This run uses the ASAP7 PDK with modified .lib files. The gates' delay, capacitance and power values were changed, so the results differ from those of the original ASAP7. The other PDK files (.lef, .gds, wire RC) are unchanged.

===== src/rtl/fb_write_arbiter.sv =====
// Framebuffer write-port owner: round-robin arbitration between two pixel
// requesters plus a frame-clear engine issuing one write per clock.
module fb_write_arbiter #(
  parameter int unsigned H_RES  = 640,
  parameter int unsigned V_RES  = 480,
  parameter int unsigned ADDR_W = 19,
  parameter int unsigned DATA_W = 16
) (
  input  logic              clk,
  input  logic              rst,
  input  logic              req0_valid,
  input  logic [9:0]        req0_x,
  input  logic [8:0]        req0_y,
  input  logic [DATA_W-1:0] req0_data,
  output logic              req0_ready,
  input  logic              req1_valid,
  input  logic [9:0]        req1_x,
  input  logic [8:0]        req1_y,
  input  logic [DATA_W-1:0] req1_data,
  output logic              req1_ready,
  input  logic              clear_start,
  input  logic [DATA_W-1:0] clear_color,
  output logic              clear_busy,
  output logic              clear_done,
  output logic [ADDR_W-1:0] w_addr,
  output logic [DATA_W-1:0] w_data,
  output logic              we
);

  localparam int unsigned     NPIX    = H_RES * V_RES;
  localparam logic [ADDR_W:0] CLR_END = (ADDR_W+1)'(NPIX);

  typedef enum logic {S_IDLE, S_CLEAR} state_t;

  state_t            r_state;
  state_t            w_state_nxt;
  logic              r_last_gnt;
  logic [ADDR_W:0]   r_clr_cnt;
  logic [DATA_W-1:0] r_clr_color;
  logic [ADDR_W-1:0] r_addr;
  logic [DATA_W-1:0] r_data;
  logic              r_we;
  logic              r_done;

  logic              w_idle;
  logic              w_gnt0;
  logic              w_gnt1;
  logic              w_xfer0;
  logic              w_xfer1;
  logic              w_xfer;
  logic              w_clr_go;
  logic              w_clr_end;
  logic [9:0]        w_sel_x;
  logic [8:0]        w_sel_y;
  logic [DATA_W-1:0] w_sel_data;
  logic              w_onscreen;

  function automatic logic [ADDR_W-1:0] pix_addr(input logic [9:0] x, input logic [8:0] y);
    return ADDR_W'(y) * ADDR_W'(H_RES) + ADDR_W'(x);
  endfunction

  // r_last_gnt = 1 means requester 1 won last, so requester 0 wins the next tie
  assign w_idle     = (r_state == S_IDLE);
  assign w_gnt0     = req0_valid & (~req1_valid | r_last_gnt);
  assign w_gnt1     = req1_valid & (~req0_valid | ~r_last_gnt);
  assign req0_ready = w_idle & ~clear_start & w_gnt0;
  assign req1_ready = w_idle & ~clear_start & w_gnt1;
  assign w_xfer0    = req0_valid & req0_ready;
  assign w_xfer1    = req1_valid & req1_ready;
  assign w_xfer     = w_xfer0 | w_xfer1;
  assign w_clr_go   = w_idle & clear_start;

  assign w_sel_x    = w_xfer1 ? req1_x    : req0_x;
  assign w_sel_y    = w_xfer1 ? req1_y    : req0_y;
  assign w_sel_data = w_xfer1 ? req1_data : req0_data;
  assign w_onscreen = (32'(w_sel_x) < H_RES) && (32'(w_sel_y) < V_RES);

  always_comb begin
    w_state_nxt = r_state;
    w_clr_end   = 1'b0;
    case (r_state)
      S_IDLE: begin
        if (clear_start) w_state_nxt = S_CLEAR;
      end
      S_CLEAR: begin
        // counter reaching NPIX means every address has been written
        if (r_clr_cnt == CLR_END) begin
          w_state_nxt = S_IDLE;
          w_clr_end   = 1'b1;
        end
      end
    endcase
  end

  always_ff @(posedge clk or posedge rst) begin
    if (rst) begin
      r_state     <= S_IDLE;
      r_last_gnt  <= 1'b1;
      r_clr_cnt   <= '0;
      r_clr_color <= '0;
      r_addr      <= '0;
      r_data      <= '0;
      r_we        <= 1'b0;
      r_done      <= 1'b0;
    end else begin
      r_state <= w_state_nxt;
      r_we    <= 1'b0;
      r_done  <= w_clr_end;
      if (w_clr_go) begin
        r_clr_cnt   <= '0;
        r_clr_color <= clear_color;
      end else if (w_xfer) begin
        r_last_gnt <= w_xfer1;
        if (w_onscreen) begin
          r_addr <= pix_addr(w_sel_x, w_sel_y);
          r_data <= w_sel_data;
          r_we   <= 1'b1;
        end
      end
      if ((r_state == S_CLEAR) && !w_clr_end) begin
        r_addr    <= r_clr_cnt[ADDR_W-1:0];
        r_data    <= r_clr_color;
        r_we      <= 1'b1;
        r_clr_cnt <= r_clr_cnt + (ADDR_W+1)'(1);
      end
    end
  end

  assign w_addr     = r_addr;
  assign w_data     = r_data;
  assign we         = r_we;
  assign clear_done = r_done;
  assign clear_busy = (r_state == S_CLEAR);

endmodule


===== config.mk =====
export PLATFORM = asap7
export DESIGN_NAME = fb_write_arbiter
export DESIGN_NICKNAME = d
export VERILOG_FILES = /design/src/rtl/fb_write_arbiter.sv
export SDC_FILE = /design/constraint.sdc
export NUM_CORES = 1
export LEC_CHECK = 0
export ABC_AREA = 1
export BUFFER_PORTS_ARGS = -buffer_cell BUFx2_ASAP7_75t_R
export CORE_MARGIN = 1.5
export CORE_UTILIZATION = 50
export CORNER = TC
export CTS_BUF_LIST = BUFx16f_ASAP7_75t_R
export DETAILED_ROUTE_END_ITERATION = 12
export GPL_ROUTABILITY_DRIVEN = 0
export PLACE_DENSITY = 0.75
export SLEW_MARGIN = 0
export SYNTH_ARGS = -nofsm -noshare
export SYNTH_HDL_FRONTEND = slang
export SYNTH_SLANG_ARGS = --single-unit
export TC_NLDM_LIB_FILES = /design/modified/asap7sc7p5t_AO_RVT_TT_nldm_211120.lib /design/modified/asap7sc7p5t_INVBUF_RVT_TT_nldm_220122.lib /design/modified/asap7sc7p5t_OA_RVT_TT_nldm_211120.lib /design/modified/asap7sc7p5t_SIMPLE_RVT_TT_nldm_211120.lib /design/modified/asap7sc7p5t_SEQ_RVT_TT_nldm_220123.lib

===== constraint.sdc =====
# times in ps, capacitances in fF
create_clock -name clk -period 1120 [get_ports clk]
set_input_delay 224 -clock clk [delete_from_list [all_inputs] [get_ports clk]]
set_output_delay 224 -clock clk [all_outputs]
set_load 0.5 [all_outputs]

===== asap7_excerpts/config.mk =====
# Some lines of asap7/config.mk
# A value set with ?= is a default, which the design's own settings replace.
export DONT_USE_CELLS          = *x1p*_ASAP7* *xp*_ASAP7*
export DONT_USE_CELLS          += SDF* ICG*
export IO_PLACER_H             ?= M4
export IO_PLACER_V             ?= M5
export PLACE_DENSITY ?= 0.60
export MIN_ROUTING_LAYER       ?= M2
export MIN_CLK_ROUTING_LAYER   ?= M4
export MAX_ROUTING_LAYER       ?= M7

===== asap7_excerpts/tech.lef =====
# Some lines of asap7/lef/asap7_tech_1x_201209.lef
LAYER M1
  TYPE ROUTING ;
  DIRECTION VERTICAL ;
  PITCH 0.036 ;
  WIDTH 0.018 ;
END M1
LAYER M2
  TYPE ROUTING ;
  DIRECTION HORIZONTAL ;
  WIDTH 0.018 ;
  PITCH 0.045 0.036 ;
END M2
LAYER M3
  TYPE ROUTING ;
  DIRECTION VERTICAL ;
  PITCH 0.036 ;
  WIDTH 0.018 ;
END M3
LAYER M4
  TYPE ROUTING ;
  DIRECTION HORIZONTAL ;
  PITCH 0.048 ;
  WIDTH 0.024 ;
END M4
LAYER M5
  TYPE ROUTING ;
  DIRECTION VERTICAL ;
  PITCH 0.048 ;
  WIDTH 0.024 ;
END M5
LAYER M6
  TYPE ROUTING ;
  DIRECTION HORIZONTAL ;
  PITCH 0.064 ;
  WIDTH 0.032 ;
END M6
LAYER M7
  TYPE ROUTING ;
  DIRECTION VERTICAL ;
  PITCH 0.064 ;
  WIDTH 0.032 ;
  TYPE ROUTING ;
  DIRECTION VERTICAL ;
END M7
# Some lines of asap7/lef/asap7sc7p5t_28_R_1x_220121a.lef
SITE asap7sc7p5t
  CLASS CORE ;
  SIZE 0.054 BY 0.270 ;
END asap7sc7p5t

===== asap7_excerpts/setRC.tcl =====
# Some lines of asap7/setRC.tcl
# Resistance in kohm and capacitance in fF, per um of wire. Final timing uses extracted values instead.
set_layer_rc -layer M2 -resistance 4.62311E-02 -capacitance 1.84542E-01
set_layer_rc -layer M3 -resistance 3.63251E-02 -capacitance 1.53955E-01
set_layer_rc -layer M4 -resistance 2.03083E-02 -capacitance 1.89434E-01
set_layer_rc -layer M5 -resistance 1.93005E-02 -capacitance 1.71593E-01
set_layer_rc -layer M6 -resistance 1.18619E-02 -capacitance 1.76146E-01
set_layer_rc -layer M7 -resistance 1.25311E-02 -capacitance 1.47030E-01
set_wire_rc -signal -resistance 3.23151E-02 -capacitance 1.73323E-01
set_wire_rc -clock -resistance 5.13971E-02 -capacitance 1.44549E-01

===== asap7_excerpts/modified/cells.lib =====
/* modified .lib (not the original values) */
/* Excerpt of the modified library that the flow read. It holds, for a selection of cell families,
   the type with the most total area after synthesis (run 1). Some cells of the worst setup path
   after layout (run 1) are included. Some of that path's arcs have their delay table, with only the
   index points near the path's slews and loads. Where several tables fit an arc's edges, the
   slowest sets its delay; tables that set no delay on this path are left out. The other tables are
   samples, cut to their first index points. All files have the units and conditions of the first.
   Everything else is left out. */
/* /design/modified/asap7sc7p5t_AO_RVT_TT_nldm_211120.lib (modified) */
library (asap7sc7p5t_AO_RVT_TT_nldm_211120) {
  delay_model : table_lookup;
  capacitive_load_unit (1,ff);
  leakage_power_unit : "1pW";
  time_unit : "1ps";
  voltage_unit : "1V";
  nom_voltage : 0.7;
  lu_table_template (delay_template_7x7_x1) {
    variable_1 : input_net_transition;
    variable_2 : total_output_net_capacitance;
  }
  power_lut_template (power_template_7x7_x1) {
    variable_1 : input_transition_time;
    variable_2 : total_output_net_capacitance;
  }
  cell (AO21x1_ASAP7_75t_R) {
    area : 0.08748;
    leakage_power () {
      value : 243.879;
    }
    pin (Y) {
      direction : output;
      function : "(A1 * A2) + (B)";
      max_capacitance : 46.08;
      internal_power () {
        related_pin : "B";
        when : "(!A1 * !A2)";
        rise_power (power_template_7x7_x1) {
          index_1 ("5, 10");
          index_2 ("0.72, 1.44, 2.88");
          values ( \
            "0.139479, 0.145074, 0.149654", \
            "0.133739, 0.139017, 0.143766" \
          );
        }
      }
    }
    pin (A1) {
      direction : input;
      capacitance : 0.400338;
    }
    pin (A2) {
      direction : input;
      capacitance : 0.410414;
    }
    pin (B) {
      direction : input;
      capacitance : 0.410931;
    }
  }
  cell (AOI221x1_ASAP7_75t_R) {
    area : 0.20412;
    pin (Y) {
      direction : output;
      function : "(!A1 * !B1 * !C) + (!A1 * !B2 * !C) + (!A2 * !B1 * !C) + (!A2 * !B2 * !C)";
      max_capacitance : 46.08;
      timing () {
        related_pin : "C";
        timing_sense : negative_unate;
        timing_type : combinational;
        when : "(A1 * !A2 * B1 * !B2)";
        cell_fall (delay_template_7x7_x1) {
          index_1 ("10, 20, 40");
          index_2 ("0.72, 1.44");
          values ( \
            "13.3406, 17.7948", \
            "17.104, 21.5876", \
            "22.6369, 28.6017" \
          );
        }
      }
    }
    pin (A1) {
      direction : input;
      capacitance : 0.635239;
    }
    pin (A2) {
      direction : input;
      capacitance : 0.601533;
    }
    pin (B1) {
      direction : input;
      capacitance : 0.635011;
    }
    pin (B2) {
      direction : input;
      capacitance : 0.605596;
    }
    pin (C) {
      direction : input;
      capacitance : 0.625863;
    }
  }
}
/* /design/modified/asap7sc7p5t_INVBUF_RVT_TT_nldm_220122.lib (modified) */
library (asap7sc7p5t_INVBUF_RVT_TT_nldm_211120) {
  lu_table_template (delay_template_7x7_x1) {
    variable_1 : input_net_transition;
    variable_2 : total_output_net_capacitance;
  }
  cell (BUFx2_ASAP7_75t_R) {
    area : 0.0729;
    leakage_power () {
      value : 190.996;
    }
    pin (Y) {
      direction : output;
      function : "A";
      max_capacitance : 92.16;
      timing () {
        related_pin : "A";
        timing_sense : positive_unate;
        timing_type : combinational;
        cell_rise (delay_template_7x7_x1) {
          index_1 ("5, 10, 20");
          index_2 ("1.44, 2.88, 5.76, 11.52");
          values ( \
            "19.0244, 22.7491, 29.4611, 42.3109", \
            "21.0214, 24.6679, 31.5028, 44.2761", \
            "24.6505, 28.3217, 35.004, 47.7743" \
          );
        }
      }
    }
    pin (A) {
      direction : input;
      capacitance : 0.475508;
    }
  }
  cell (INVx1_ASAP7_75t_R) {
    area : 0.04374;
    leakage_power () {
      value : 77.7614;
    }
    pin (Y) {
      direction : output;
      function : "!A";
      max_capacitance : 46.08;
    }
    pin (A) {
      direction : input;
      capacitance : 0.51454;
    }
  }
  cell (INVx4_ASAP7_75t_R) {
    area : 0.08748;
    pin (Y) {
      direction : output;
      function : "!A";
      max_capacitance : 184.32;
      timing () {
        related_pin : "A";
        timing_sense : negative_unate;
        timing_type : combinational;
        cell_rise (delay_template_7x7_x1) {
          index_1 ("40, 80");
          index_2 ("5.76, 11.52, 23.04");
          values ( \
            "27.885, 38.6795, 55.3213", \
            "37.6986, 52.7651, 74.6002" \
          );
        }
      }
    }
    pin (A) {
      direction : input;
      capacitance : 1.93925;
    }
  }
}
/* /design/modified/asap7sc7p5t_OA_RVT_TT_nldm_211120.lib (modified) */
library (asap7sc7p5t_OA_RVT_TT_nldm_211120) {
  lu_table_template (delay_template_7x7_x1) {
    variable_1 : input_net_transition;
    variable_2 : total_output_net_capacitance;
  }
  cell (OAI21x1_ASAP7_75t_R) {
    area : 0.11664;
    leakage_power () {
      value : 358.618;
    }
    pin (Y) {
      direction : output;
      function : "(!A1 * !A2) + (!B)";
      max_capacitance : 46.08;
      timing () {
        related_pin : "A2";
        timing_sense : negative_unate;
        timing_type : combinational;
        cell_fall (delay_template_7x7_x1) {
          index_1 ("20, 40, 80, 160");
          index_2 ("1.44, 2.88, 5.76");
          values ( \
            "16.8726, 22.3155, 32.5679", \
            "21.1699, 27.4694, 38.6258", \
            "27.1859, 35.1048, 48.3465", \
            "34.7516, 45.5561, 62.7094" \
          );
        }
      }
    }
    pin (A1) {
      direction : input;
      capacitance : 0.867672;
    }
    pin (A2) {
      direction : input;
      capacitance : 0.742948;
    }
    pin (B) {
      direction : input;
      capacitance : 0.975538;
    }
  }
}
/* /design/modified/asap7sc7p5t_SIMPLE_RVT_TT_nldm_211120.lib (modified) */
library (asap7sc7p5t_SIMPLE_RVT_TT_nldm_211120) {
  lu_table_template (delay_template_7x7_x1) {
    variable_1 : input_net_transition;
    variable_2 : total_output_net_capacitance;
  }
  power_lut_template (power_template_7x7_x1) {
    variable_1 : input_transition_time;
    variable_2 : total_output_net_capacitance;
  }
  cell (AND3x1_ASAP7_75t_R) {
    area : 0.08748;
    leakage_power () {
      value : 231.748;
    }
    pin (Y) {
      direction : output;
      function : "(A * B * C)";
      max_capacitance : 46.08;
      timing () {
        related_pin : "B";
        timing_sense : positive_unate;
        timing_type : combinational;
        cell_rise (delay_template_7x7_x1) {
          index_1 ("40, 80");
          index_2 ("0.72, 1.44, 2.88");
          values ( \
            "39.03, 43.9902, 52.429", \
            "46.5598, 51.5533, 60.1505" \
          );
        }
      }
    }
    pin (A) {
      direction : input;
      capacitance : 0.430521;
    }
    pin (B) {
      direction : input;
      capacitance : 0.403701;
    }
    pin (C) {
      direction : input;
      capacitance : 0.403172;
    }
  }
  cell (FAx1_ASAP7_75t_R) {
    area : 0.20412;
    leakage_power () {
      value : 507.132;
    }
    pin (CON) {
      direction : output;
      function : "(!A * !B) + (!A * !CI) + (!B * !CI)";
      max_capacitance : 46.08;
    }
    pin (SN) {
      direction : output;
      function : "(A * B * !CI) + (A * !B * CI) + (!A * B * CI) + (!A * !B * !CI)";
      max_capacitance : 46.08;
      timing () {
        related_pin : "CON";
        timing_sense : negative_unate;
        timing_type : combinational_rise;
        when : "(!A * !B * CI)";
        cell_rise (delay_template_7x7_x1) {
          index_1 ("40, 80, 160");
          index_2 ("0.72, 1.44, 2.88");
          values ( \
            "31.0589, 39.041, 52.159", \
            "41.0054, 52.2047, 69.7319", \
            "54.4565, 69.3636, 93.285" \
          );
        }
      }
    }
    pin (A) {
      direction : input;
      capacitance : 1.84523;
    }
    pin (B) {
      direction : input;
      capacitance : 2.01668;
    }
    pin (CI) {
      direction : input;
      capacitance : 1.5094;
    }
  }
  cell (NAND2x1_ASAP7_75t_R) {
    area : 0.08748;
    leakage_power () {
      value : 132.291;
    }
    pin (Y) {
      direction : output;
      function : "(!A) + (!B)";
      max_capacitance : 46.08;
      timing () {
        related_pin : "B";
        timing_sense : negative_unate;
        timing_type : combinational;
        cell_rise (delay_template_7x7_x1) {
          index_1 ("20, 40");
          index_2 ("1.44, 2.88, 5.76");
          values ( \
            "23.4919, 31.7121, 47.8106", \
            "31.5172, 41.8407, 58.5427" \
          );
        }
      }
    }
    pin (A) {
      direction : input;
      capacitance : 0.901067;
    }
    pin (B) {
      direction : input;
      capacitance : 0.901201;
    }
  }
  cell (NOR2x1_ASAP7_75t_R) {
    area : 0.08748;
    leakage_power () {
      value : 190.386;
    }
    pin (Y) {
      direction : output;
      function : "(!A * !B)";
      max_capacitance : 46.08;
      internal_power () {
        related_pin : "B";
        rise_power (power_template_7x7_x1) {
          index_1 ("5, 10, 20");
          index_2 ("0.72, 1.44");
          values ( \
            "0.33756, 0.344175", \
            "0.326858, 0.337037", \
            "0.31951, 0.324934" \
          );
        }
      }
    }
    pin (A) {
      direction : input;
      capacitance : 0.801088;
    }
    pin (B) {
      direction : input;
      capacitance : 0.813744;
    }
  }
  cell (NOR3x1_ASAP7_75t_R) {
    area : 0.16038;
    pin (Y) {
      direction : output;
      function : "(!A * !B * !C)";
      max_capacitance : 46.08;
      timing () {
        related_pin : "C";
        timing_sense : negative_unate;
        timing_type : combinational;
        cell_fall (delay_template_7x7_x1) {
          index_1 ("40, 80, 160");
          index_2 ("1.44, 2.88, 5.76");
          values ( \
            "26.7184, 32.4939, 42.4556", \
            "36.4248, 43.9665, 56.6287", \
            "49.9323, 59.9186, 76.9102" \
          );
        }
      }
    }
    pin (A) {
      direction : input;
      capacitance : 1.05267;
    }
    pin (B) {
      direction : input;
      capacitance : 1.02257;
    }
    pin (C) {
      direction : input;
      capacitance : 0.98816;
    }
  }
  cell (OR3x1_ASAP7_75t_R) {
    area : 0.08748;
    leakage_power () {
      value : 128.422;
    }
    pin (Y) {
      direction : output;
      function : "(A) + (B) + (C)";
      max_capacitance : 46.08;
      timing () {
        related_pin : "A";
        timing_sense : positive_unate;
        timing_type : combinational;
        cell_rise (delay_template_7x7_x1) {
          index_1 ("5, 10");
          index_2 ("0.72, 1.44");
          values ( \
            "15.3004, 18.8197", \
            "17.2275, 20.7401" \
          );
        }
      }
    }
    pin (A) {
      direction : input;
      capacitance : 0.414056;
    }
    pin (B) {
      direction : input;
      capacitance : 0.387143;
    }
    pin (C) {
      direction : input;
      capacitance : 0.387344;
    }
  }
  cell (TIEHIx1_ASAP7_75t_R) {
    area : 0.04374;
    leakage_power () {
      value : 1.68352;
    }
    pin (H) {
      direction : output;
      function : "1";
    }
  }
  cell (XOR2x2_ASAP7_75t_R) {
    area : 0.16038;
    leakage_power () {
      value : 473.804;
    }
    pin (Y) {
      direction : output;
      function : "(A * !B) + (!A * B)";
      max_capacitance : 92.16;
      timing () {
        related_pin : "A";
        timing_sense : positive_unate;
        timing_type : combinational;
        when : "!B";
        cell_rise (delay_template_7x7_x1) {
          index_1 ("5, 10");
          index_2 ("1.44, 2.88");
          values ( \
            "30.0125, 35.1025", \
            "31.5842, 36.6707" \
          );
        }
      }
    }
    pin (A) {
      direction : input;
      capacitance : 0.819545;
    }
    pin (B) {
      direction : input;
      capacitance : 0.865108;
    }
  }
}
/* /design/modified/asap7sc7p5t_SEQ_RVT_TT_nldm_220123.lib (modified) */
library (asap7sc7p5t_SEQ_RVT_TT_nldm_220123) {
  lu_table_template (delay_template_7x7) {
    variable_1 : input_net_transition;
    variable_2 : total_output_net_capacitance;
  }
  power_lut_template (passive_power_template_7x1) {
    variable_1 : input_transition_time;
  }
  cell (DFFASRHQNx1_ASAP7_75t_R) {
    area : 0.37908;
    leakage_power () {
      value : 551.14;
    }
    pin (QN) {
      direction : output;
      function : "IQN";
      max_capacitance : 46.08;
      timing () {
        related_pin : "CLK";
        timing_sense : non_unate;
        timing_type : rising_edge;
        cell_rise (delay_template_7x7) {
          index_1 ("5, 10, 20");
          index_2 ("0.72, 1.44, 2.88");
          values ( \
            "69.749, 76.8027, 88.4022", \
            "72.0946, 79.146, 90.7533", \
            "76.6579, 83.7329, 95.3277" \
          );
        }
      }
    }
    pin (CLK) {
      direction : input;
      capacitance : 0.430496;
      internal_power () {
        when : "(!D * !RESETN * !SETN * !QN)";
        rise_power (passive_power_template_7x1) {
          index_1 ("5, 10");
          values ( \
            "0.38984, 0.385598" \
          );
        }
      }
    }
    pin (D) {
      direction : input;
      capacitance : 0.522361;
    }
    pin (RESETN) {
      direction : input;
      capacitance : 0.688005;
    }
    pin (SETN) {
      direction : input;
      capacitance : 1.00389;
    }
    ff (IQN,IQNN) {
      clear : "!SETN";
      clocked_on : "CLK";
      next_state : "!D";
      preset : "!RESETN";
    }
  }
}

# results with the modified .lib
==> The excerpt's cells in the synthesized netlist (run 1) <==
{ "synth_cell_usage": {"columns": ["cell", "n", "area_um2"], "rows": [
  ["DFFASRHQNx1", 75, 28.431],
  ["NOR2x1", 103, 9.010],
  ["AO21x1", 65, 5.686],
  ["INVx1", 116, 5.074],
  ["NOR3x1", 22, 3.528],
  ["BUFx2", 46, 3.353],
  ["AOI221x1", 16, 3.266],
  ["AND3x1", 35, 3.062],
  ["OAI21x1", 23, 2.683],
  ["FAx1", 5, 1.021],
  ["XOR2x2", 6, 0.962],
  ["NAND2x1", 7, 0.612],
  ["OR3x1", 7, 0.612],
  ["INVx4", 3, 0.262],
  ["TIEHIx1", 1, 0.044],
  ["types not in the excerpt (22)", 137, 15.105],
  ["total", 667, 82.712]
]} }

==> Slew, load and delay along the final worst setup path (run 1) <==
Extracted parasitics: loads include the wires, and delays are computed at the effective capacitance, not at the whole load.
{ "layout_launch": {"path_type": "input port to flip-flop", "input_arrival_ps": 224.0} }
{ "layout_arcs": {"columns": ["cell", "pins", "edges", "wire_delay_in_ps", "input_slew_ps", "load_fF", "arc_delay_ps", "t_out_ps"], "rows": [
  ["BUFx2", "A -> Y", "rise -> rise", 0.1, 0.5, 2.88, 20.9, 245.0],
  ["INVx2", "A -> Y", "rise -> fall", 0.3, 18.8, 2.76, 16.9, 262.2],
  ["NAND2x2", "B -> Y", "fall -> rise", 0.2, 18.9, 14.60, 53.6, 316.0],
  ["NOR2x2", "A -> Y", "rise -> fall", 3.5, 116.6, 8.83, 53.1, 372.6],
  ["INVx4", "A -> Y", "fall -> rise", 1.0, 61.8, 16.23, 52.5, 426.1],
  ["OAI21x1", "A2 -> Y", "rise -> fall", 2.1, 72.7, 4.17, 39.3, 467.6],
  ["FAx1", "B -> CON", "fall -> rise", 0.4, 50.4, 1.60, 59.6, 527.6],
  ["INVx1", "A -> Y", "rise -> fall", 0.1, 75.0, 2.90, 44.4, 572.0],
  ["NOR3x1", "C -> Y", "fall -> rise", 0.3, 50.9, 2.37, 28.5, 600.7],
  ["FAx1", "CI -> CON", "rise -> fall", 0.2, 32.9, 2.49, 47.9, 648.8],
  ["FAx1", "CON -> SN", "fall -> rise", 0.0, 65.1, 1.62, 49.3, 698.1],
  ["NOR3x1", "C -> Y", "rise -> fall", 0.1, 84.8, 1.52, 37.6, 735.9],
  ["INVx1", "A -> Y", "fall -> rise", 0.1, 36.4, 1.36, 26.5, 762.4],
  ["NOR2x1", "B -> Y", "rise -> fall", 0.1, 29.9, 2.44, 21.8, 784.3],
  ["NAND2x1", "B -> Y", "fall -> rise", 0.2, 24.8, 2.98, 34.6, 819.1],
  ["NOR3x1", "B -> Y", "rise -> fall", 0.2, 48.6, 2.14, 29.6, 848.8],
  ["INVx2", "A -> Y", "fall -> rise", 0.2, 30.1, 1.69, 18.9, 867.9],
  ["FAx1", "CI -> CON", "rise -> fall", 0.1, 21.2, 0.65, 26.8, 894.9],
  ["FAx1", "CON -> SN", "fall -> rise", 0.0, 41.4, 0.51, 29.1, 924.0],
  ["AND3x1", "B -> Y", "rise -> rise", 0.0, 50.7, 0.73, 41.1, 965.1],
  ["AOI221x1", "C -> Y", "rise -> fall", 0.1, 17.9, 1.07, 18.4, 983.6],
  ["INVx2", "A -> Y", "fall -> rise", 0.1, 62.5, 0.57, 19.2, 1002.8]
]} }
{ "layout_capture": {"arrival_time_ps": 1002.9, "required_time_ps": 1141.5, "path_slack_ps": 138.6} }

# results with the modified .lib
==> results of run 1 <==
per-layer routing:
layer | share of wire (%) | vias up | track usage [%]
M7 | 0 | - | 0
M3 | 49 | 390 | 17.91
M1 | - | 2345 | -
M2 | 34 | 3319 | 18.95
M4 | 10 | 100 | 3.026
M5 | 7.4 | 0 | 3.858
M6 | 0 | 0 | 0
path summary, 6_finish.rpt:
kind / startpoint / to / slack (ps) / depth (start not counted)
worst max-delay path: clear_start / w_addr[17] / 139 / 20
worst min-delay path: r_clr_cnt[3] / r_clr_cnt[3] / 73 / 1
worst max register to register: clear_busy / w_addr[17] / 219 / 18
worst min register to register: r_clr_cnt[3] / r_clr_cnt[3] / 73 / 1
max in group asynchronous: rst / r_last_gnt / 745 / 3
min in group asynchronous: rst / r_clr_color[12] / 185 / 2
power by group through the flow:
stage          sequential (mW)  clock [mW]  combinational (mW)
2_1_floorplan           0.0957           0              0.0286
3_3_place_gp            0.0954           0              0.0360
3_5_place_dp            0.0954           0              0.0366
4_1_cts                 0.0937       0.118              0.0367
5_1_grt                 0.0937       0.121              0.0385
6_report                0.0936       0.117              0.0366
flip-flops by register name (all words and copies together) (netlist names):
register and count:
clear_busy 1, clear_done 1, r_clr_cnt 20, r_clr_color 16
r_last_gnt 1, w_addr 19, w_data 16, we 1
kinds of logic after synthesis:
family	count (synthesis)	synth area share (%)
AO/OA/AOI/OAI	172	24.03
XOR/XNOR	8	1.551
adder cells (fa/ha/maj)	5	1.234
buffers and inverters	205	14.40
flip-flops	75	34.37
other	1	0.05288
AND/OR/NAND/NOR	201	24.36
layout by cell type (no fill, tap or decap), drive strengths merged:
master     instances
CKINVDC            3
AO21              65
AO22               1
OR3                7
OAI21             23
AO32              16
AND5               1
OAI22              3
OR4                1
AND2               6
OA21               6
AND4               3
OA22               2
TIEHI             75
AOI21             33
AOI22              4
OR2                1
FA                 5
NOR2             114
INV              142
XNOR2              2
AOI221            16
AOI211             2
DFFASRHQN         75
NAND2             11
BUF              145
XOR2               6
AND3              35
NOR3              22
OA211              1
area by class of cell:
class                      instances  area share, %
sequential                        75          29.06
timing repair buffer             134          10.04
tie                               75          3.353
tap                               94          2.801
clock inverter                     5          1.132
inverter                         140          6.750
multi-input combinational        386          43.26
clock buffer                      11          3.606
per-stage QoR:
step / util [%] / hold slack, ps / setup slack (ps) / area (µm²)
final: 60.25 / 73.13 / 138.6 / 97.85
after global routing: 60.25 / 75.09 / 96.28 / 97.85
after CTS: 60.25 / 73.74 / 141.0 / 97.85
after detailed placement: 57.39 / 74.07 / 82.89 / 93.21
after global placement: 57.39 / 73.21 / 105.1 / 93.21
after floorplan: - / 71.60 / 158.7 / 85.95
==> qor.txt, run 1 <==
status: finished, final reports clean
yosys warns: 1
HP Class: reg -> reg
M4 wire len: 184 µm
Die Height: 15.86 µm
mapped cell area: 82.71 µm²
fin crit share: 87.62%
GRT Overall Usage: 8.941%
Non-Filler Instances: 920
CTS tree: built
H-tree Lvls: 3
share of power burned in registers: 37.8%
IO Port Bufs: 130
Chip Width: 15.86 µm
total gr overflow: 0
clk root buf: BUFx16f
Register Area: 28.43 µm²
Yosys top cell area share: 34.37%
Pre-antenna DRT Iters: 4
synth unique cells: 37
final hold violation count: 0
first-pass GRT wire length: 2.877 mm
vias in the first global route: 5887
final net count: 917
WS Path Type: in -> reg
DR iter-0 viols: 157
Sw Share: 21.85%
syn_area_per_cell: 0.1240 µm²
Main synth FF type: DFFASRHQNx1
Ant. Diodes: 0
routed length per instance: 1.984 µm
pwr dens: 2529 nW/µm²
crit end category: flip-flop
post-CTS setup buffers: 0
crit-path leading delay family: simple AND/OR/NAND/NOR gates
Post-synth top cells: INVx1, NOR2x1, DFFASRHQNx1
Max Slew Vio Count: 0
Slew HR: 29.18%
max cap viols: 0
number of synthesized register bits: 75
crit path time final: 981.4 ps
share of cells above drive strength 1: 25.91%
Internal: 193.2 µW
WL M2: 617 µm
placed cells: 904
top-count cell post-synth: INVx1
routed wire length: 1.825 mm
Rows: 47
CP max stage cell: FAx1
core area: 162.4 µm²
Worst-Skew Late Latency: 52 ps
Inserted Clock Buffers: 9
Lkg Pwr: 133.9 nW
total power: 247.4 µW
RSZ-0062 raised after global routing: no
slowest stage delay, CP: 97 ps
Via density: 6.689
combinational share of power: 14.8%
count of cells resized by post-cts repair: 0
clock sink count: 75
clk_skew: 4.231 ps
largest net degree at the start of global routing: 42
DRC viols: 0
worst path cell trace: BUFx2, INVx2, NAND2x2, NOR2x2, INVx4, OAI21x1, FAx1, INVx1, NOR3x1, FAx1, NOR3x1, INVx1, NOR2x1, NAND2x1, NOR3x1, INVx2, FAx1, AND3x1, AOI221x1, INVx2
pin slew with the least headroom to its limit: 226.6 ps
Area contributors post-synth: DFFASRHQNx1, NOR2x1, AO21x1, INVx1, AOI21x1
Starting Density: 50.93%
via count: 6154
Seq/Total Area, Yosys: 34.37%
crit-path max FO: 26
io pins: 131
element type at the critical path start: input port
Area Growth Syn to Fin: 18.30%
area of the multi-input gates: 42.33 µm²
Net Sw Power: 54.07 µW
Max VDD drop: 0.0009991 V
WL M3: 887 µm
die footprint: 251.6 µm²
Final ANT Viol Nets: 0
CP required: 1142 ps
Max Freq: 1019 MHz
Clock power frac: 47.3%
CP bufs+invs: 7
Detailed Place HPWL: 1.459 mm
clock slew at reported path FFs: 12 ps
Longest Clk Path Bufs: 2
hold-fix buffer count after cts: 0
most area-hungry cell type in the Yosys netlist: DFFASRHQNx1
CP Data Arrival Time: 1003 ps
fillcell total: 862
final setup fails: 0
final setup TNS: 0 ps
FFs w/ async S/R, synth: 100.0%
post-synthesis cell count: 667
Note: power is estimated with default switching activity, not from simulation.
==> run 2: changes to the inputs <==
Settings changed: CTS_CLUSTER_DIAMETER set to 5, PLACE_DENSITY 0.75 to 0.77.
Clock period 1120 ps to 805 ps, I/O delays scaled along.
# results with the modified .lib
==> run 2 against run 1 <==
Net effect: sequential power is 39% higher; non-clock buffer count is 19 higher; sequential cell count stayed put; setup slack worse by 67 ps; power is 35% higher; worst hold slack better by 0.20 ps; utilization is 0.68 points higher; register-to-register slack worse by 150 ps; first-iteration DRC count is 9.6% higher; clock skew is 0.28 ps lower; wire length is 3.7% lower; cell area is 1.1% higher; critical path type is now reg -> reg.
==> qor.txt, run 2 (synthesis results as in run 1) <==
status: finished, final reports clean
combinational share of power: 15.7% (+0.9 points)
vias in the first global route: 5704 (-3.1%)
most frequent cells in the layout: BUFx2, INVx1, NOR2x1
Largest register FFs: 20 (unchanged)
Chip Width: 15.86 µm (unchanged)
final hold violation count: 0 (unchanged)
RSZ-0062 raised after global routing: no
Clock power frac: 45.3% (-2.0 points)
Worst-Skew Late Latency: 52 ps (about the same)
DR iter-0 viols: 172 (+9.6%)
first-pass GRT wire length: 2.788 mm (-3.1%)
r2r setup slk: 71 ps (-148 ps)
Die Height: 15.86 µm (unchanged)
CP bufs+invs: 6 (-1)
hold-fix buffer count after cts: 0 (unchanged)
FF-to-FF path depth: 19 (+1)
pin slew with the least headroom to its limit: 188.5 ps (-38.15 ps)
Hold Path End: r_clr_cnt[3]
largest net degree at the start of global routing: 57 (+36%)
clock sink count: 75 (unchanged)
crit-path leading delay family: adder cells
share of cells above drive strength 1: 27.93% (+2.0 points)
R2R Path Start: clear_busy
CTS tree: built
Max Freq: 1363 MHz
Longest Clk Path Bufs: 2 (unchanged)
clock slew at reported path FFs: 12 ps (about the same)
Detailed Place HPWL: 1.392 mm (-4.6%)
crit end category: flip-flop
GRT Overall Usage: 8.767% (-0.17 points)
final setup TNS: 0 ps (unchanged)
Internal: 260.2 µW (+35%)
total power: 333.7 µW (+35%)
io pins: 131 (unchanged)
H-tree Lvls: 3 (unchanged)
Starting Density: 50.93% (unchanged)
WS Path Type: reg -> reg
CP Data Arrival Time: 761 ps (-242 ps)
CP max stage cell: DFFASRHQNx1
slowest stage delay, CP: 108 ps (+11 ps)
die footprint: 251.6 µm² (unchanged)
share of power burned in registers: 39.1% (+1.3 points)
Slew HR: 41.10% (+12 points)
clk root buf: BUFx16f
element type at the critical path start: flip-flop
final setup fails: 0 (unchanged)
worst path cell trace: INVx3, NOR2x2, BUFx3, AOI21x1, AOI21x1, FAx1, INVx1, NOR3x1, FAx1, NOR3x1, INVx2, NOR2x2, NAND2x2, NOR3x1, INVx2, FAx1, AND3x1, AOI221x1, INVx2
via count: 6059 (-1.5%)
crit-path max FO: 14 (-46%)
Rows: 47 (unchanged)
Net Sw Power: 73.29 µW (+36%)
post-CTS setup buffers: 0 (unchanged)
Ant. Diodes: 0 (unchanged)
dpl cell area: 95.05 µm² (+2.0%)
routed length per instance: 1.871 µm (-5.7%)
CP required: 832 ps (-309 ps)
Max VDD drop: 0.001515 V (+52%)
Final ANT Viol Nets: 0 (unchanged)
total gr overflow: 0 (unchanged)
DRC viols: 0 (unchanged)
Via density: 6.453 (-3.5%)
count of cells resized by post-cts repair: 0 (unchanged)
IO Port Bufs: 130 (unchanged)
Inserted Clock Buffers: 9 (unchanged)
clk_skew: 3.953 ps (-0.2787 ps)
fin crit share: 91.13%
core area: 162.4 µm² (unchanged)
Sw Share: 21.96% (+0.11 points)
Max Slew Vio Count: 0 (unchanged)
most common cell after layout, fill and taps aside: BUFx2
max cap viols: 0 (unchanged)
crit path time final: 733.6 ps
pwr dens: 3372 nW/µm² (+33%)
final net count: 936 (+2.1%)
fin area: 98.95 µm² (+1.1%)
Hold Crit Start: r_clr_cnt[3]
Min-Delay Path Depth: 1 (unchanged)
routed wire length: 1.757 mm (-3.7%)
Pre-antenna DRT Iters: 4 (unchanged)
HP Class: reg -> reg
Largest Register: r_clr_cnt
Lkg Pwr: 137.9 nW (+3.0%)
Area Growth Syn to Fin: 19.64%
worst r2r dst: w_addr[17]
-- run 2: cell types whose count changed in the layout (fill, tap and decap cells not counted) --
cell          change
NOR2x1            -1
INVx3             +2
INVx4             +1
CKINVDCx5p33      -2
BUFx16f           -1
INVx5             +1
NOR2x2            +1
NAND2x1           -1
BUFx3            +19
INVx1             -1
NAND2x2           +1
-- run 2: worst max path at each step --
stage                            from          to  slack [ps]  depth (start not counted)
after CTS                  clear_busy  w_addr[17]          67                         19
final                      clear_busy  w_addr[17]          71                         19
after floorplan            req0_valid  w_addr[17]         -25                         21
after global routing       clear_busy  w_addr[17]          33                         19
after global placement    clear_start  w_addr[17]          23                         21
after detailed placement  clear_start  w_addr[17]           9                         21
-- run 2: power groups by stage --
| stage | sequential (mW) | clock, mW | combinational, mW |
|---|---|---|---|
| after floorplan | 0.133 | 0 | 0.0411 |
| after CTS | 0.130 | 0.152 | 0.0524 |
| after detailed placement | 0.133 | 0 | 0.0523 |
| final | 0.130 | 0.151 | 0.0522 |
| after global placement | 0.133 | 0 | 0.0520 |
| after global routing | 0.130 | 0.156 | 0.0552 |
-- run 2: layout make-up --
type,instances,area (µm²)
fillers,866,63.45
repair buffers,153,11.49
inverters,140,6.663
clock inverters,6,0.6998
flip-flops and latches,75,28.43
tie cells,75,3.281
clock buffers,10,3.208
multi-input cells,386,42.44
well taps,94,2.741
-- run 2: per-stage QoR --
stage / cells / utilization, % / setup slack (ps) / hold slack [ps]
floorplan: 741 / - / -25.45 / 71.60
global placement: 923 / 58.52 / 22.93 / 72.99
detailed placement: 923 / 58.52 / 8.633 / 73.87
CTS: 939 / 60.93 / 66.71 / 73.59
global route: 939 / 60.93 / 32.55 / 76.08
finish: 939 / 60.93 / 71.43 / 73.33
-- run 2: metal layers --
metal	wire length [µm]	track usage [%]	share of wire, %	vias up
M7	0	0	0	-
M6	0	0	0	0
M5	122	3.333	6.9	0
M4	195	3.802	11	107
M3	838	17.23	48	368
M2	600	18.62	34	3201
M1	-	-	-	2383
==> run 3: changes to the inputs <==
Settings changed: PLACE_DENSITY 0.77 to 0.79.
# results with the modified .lib
==> run 3 against run 2 <==
Net effect: via count is 1.2% higher; wire length grew 1.1%; combinational power up 1%; cell area up 0.37%; largest cell class unchanged.
==> qor.txt, run 3 (synthesis results as in run 1) <==
fillcell total: 889 (+2.7%)
dpl cell area: 94.87 µm² (-0.18%)
Largest register FFs: 20 (unchanged)
core area: 162.4 µm² (unchanged)
routed wire length: 1.777 mm (+1.1%)
final setup TNS: 0 ps (unchanged)
vias in the first global route: 5794 (+1.6%)
pre-CTS setup slack: 11.54 ps (+2.907 ps)
first-pass GRT wire length: 2.808 mm (+0.72%)
total gr overflow: 0 (unchanged)
DR iter-0 viols: 131 (-24%)
Starting Density: 50.93% (unchanged)
routed length per instance: 1.896 µm (+1.4%)
Max VDD drop: 0.001494 V (-1.4%)
post-CTS setup buffers: 0 (unchanged)
fin area: 99.32 µm² (+0.37%)
worst path cell trace: BUFx2, INVx2, NAND2x2, NOR2x2, INVx4, BUFx3, AO21x1, NAND2x1, FAx1, INVx1, NOR2x1, OAI21x1, NOR3x1, INVx2, NOR2x2, NAND2x2, NOR3x1, INVx2, FAx1, AND3x1, AOI221x1, INVx2
Rows: 47 (unchanged)
clock slew at reported path FFs: 12 ps (about the same)
Die Height: 15.86 µm (unchanged)
slowest stage delay, CP: 52 ps (-56 ps)
max cap viols: 0 (unchanged)
H-tree Lvls: 3 (unchanged)
crit end category: flip-flop
top layer in use: M5
Hold WS: 73.20 ps (-0.1206 ps)
IO Port Bufs: 130 (unchanged)
largest net degree at the start of global routing: 47 (-18%)
hold-fix buffer count after cts: 0 (unchanged)
Lkg Pwr: 137.9 nW (about the same)
clk_skew: 3.830 ps (-0.1231 ps)
RSZ-0062 raised after global routing: no
Ant. Diodes: 0 (unchanged)
GRT Overall Usage: 8.795% (+0.028 points)
CP bufs+invs: 8 (+2)
Max Freq: 1353 MHz (-0.75%)
crit-path leading delay family: simple AND/OR/NAND/NOR gates
Area Growth Syn to Fin: 20.08%
final setup fails: 0 (unchanged)
clk root buf: BUFx16f
fin crit share: 91.82% (+0.69 points)
final net count: 934 (-0.21%)
CTS tree: built
Largest Register: r_clr_cnt
Pre-antenna DRT Iters: 4 (unchanged)
Post-Route Utilization: 61.15% (+0.22 points)
CP most frequent cell: INVx2
CP required: 828 ps (-4 ps)
Max Slew Vio Count: 0 (unchanged)
via count: 6134 (+1.2%)
pwr dens: 3481 nW/µm² (+3.2%)
Chip Width: 15.86 µm (unchanged)
crit-path max FO: 25 (+11)
die footprint: 251.6 µm² (unchanged)
Via density: 6.546 (+1.5%)
Slew HR: 40.50% (-0.60 points)
count of cells resized by post-cts repair: 0 (unchanged)
most common cell after layout, fill and taps aside: BUFx2
share of cells above drive strength 1: 27.88% (-0.052 points)
WL M3: 853 µm (+1.8%)
Non-Filler Instances: 937 (-0.21%)
most frequent cells in the layout: BUFx2, INVx1, NOR2x1
crit path time final: 739.1 ps (+5.562 ps)
Detailed Place HPWL: 1.423 mm (+2.2%)
Final ANT Viol Nets: 0 (unchanged)
total power: 345.8 µW (+3.6%)
CP Data Arrival Time: 762 ps (about the same)
io pins: 131 (unchanged)
clock sink count: 75 (unchanged)
Inserted Clock Buffers: 9 (unchanged)
status: finished, final reports clean
WS Path Type: in -> reg
WL M2: 601 µm (+0.17%)
DRC viols: 0 (unchanged)
final hold violation count: 0 (unchanged)
worst setup margin: 65.86 ps (-5.562 ps)
CP max stage cell: FAx1
Worst-Skew Late Latency: 52 ps (about the same)
placed cells: 921 (-0.22%)
pin slew with the least headroom to its limit: 190.4 ps (+1.922 ps)
HP Class: reg -> reg
element type at the critical path start: input port
M4 wire len: 191 µm (-2.1%)
Longest Clk Path Bufs: 2 (unchanged)
run 3: final timing paths:
check                      depth (start not counted)  slack [ps]    startpoint        endpoint
max                                               22          66   clear_start      w_addr[17]
min in group asynchronous                          2         130           rst       w_data[0]
min reg2reg                                        1          73  r_clr_cnt[3]    r_clr_cnt[3]
max in group asynchronous                          3         532           rst  r_clr_color[3]
max reg2reg                                       21          72    clear_busy      w_addr[17]
min                                                1          73  r_clr_cnt[3]    r_clr_cnt[3]
run 3: metal layers:
metal,track usage [%],vias to the layer above
M7,0,-
M6,0,0
M5,3.694,0
M4,3.359,107
M3,17.55,389
M2,18.48,3258
M1,-,2380
run 3: layout make-up:
type                            instances  area (µm²)  area share, %
Clock inverter                          5      0.9185         0.9248
Sequential cell                        75       28.43          28.63
Multi-Input combinational cell        386       42.44          42.73
Timing Repair Buffer                  151       11.31          11.39
Clock buffer                           11       3.528          3.553
Tap cell                               94       2.741          2.760
Inverter                              140       6.663          6.709
Tie cell                               75       3.281          3.303
run 3: worst reg2reg max path, stage delays in order (launching register included):
cell	delay, ps
DFFASRHQNx1	107
INVx3	38
NOR2x2	34
AOI21x1	21
NOR2x1	18
NOR2x1	14
INVx1	20
FAx1	46
INVx1	34
NOR3x1	27
FAx1	68
BUFx3	31
NOR3x1	15
INVx2	20
NOR2x2	17
NAND2x2	26
NOR3x1	22
INVx2	18
FAx1	52
AND3x1	43
AOI221x1	20
INVx2	18
run 3: power breakdown:
| group | leakage [nW] | internal (mW) | switching [mW] |
|---|---|---|---|
| Clock | 8.79 | 0.114 | 0.0486 |
| Combinational | 103 | 0.0280 | 0.0247 |
| Sequential | 26.2 | 0.129 | 0.00140 |
| Total | 138 | 0.271 | 0.0747 |
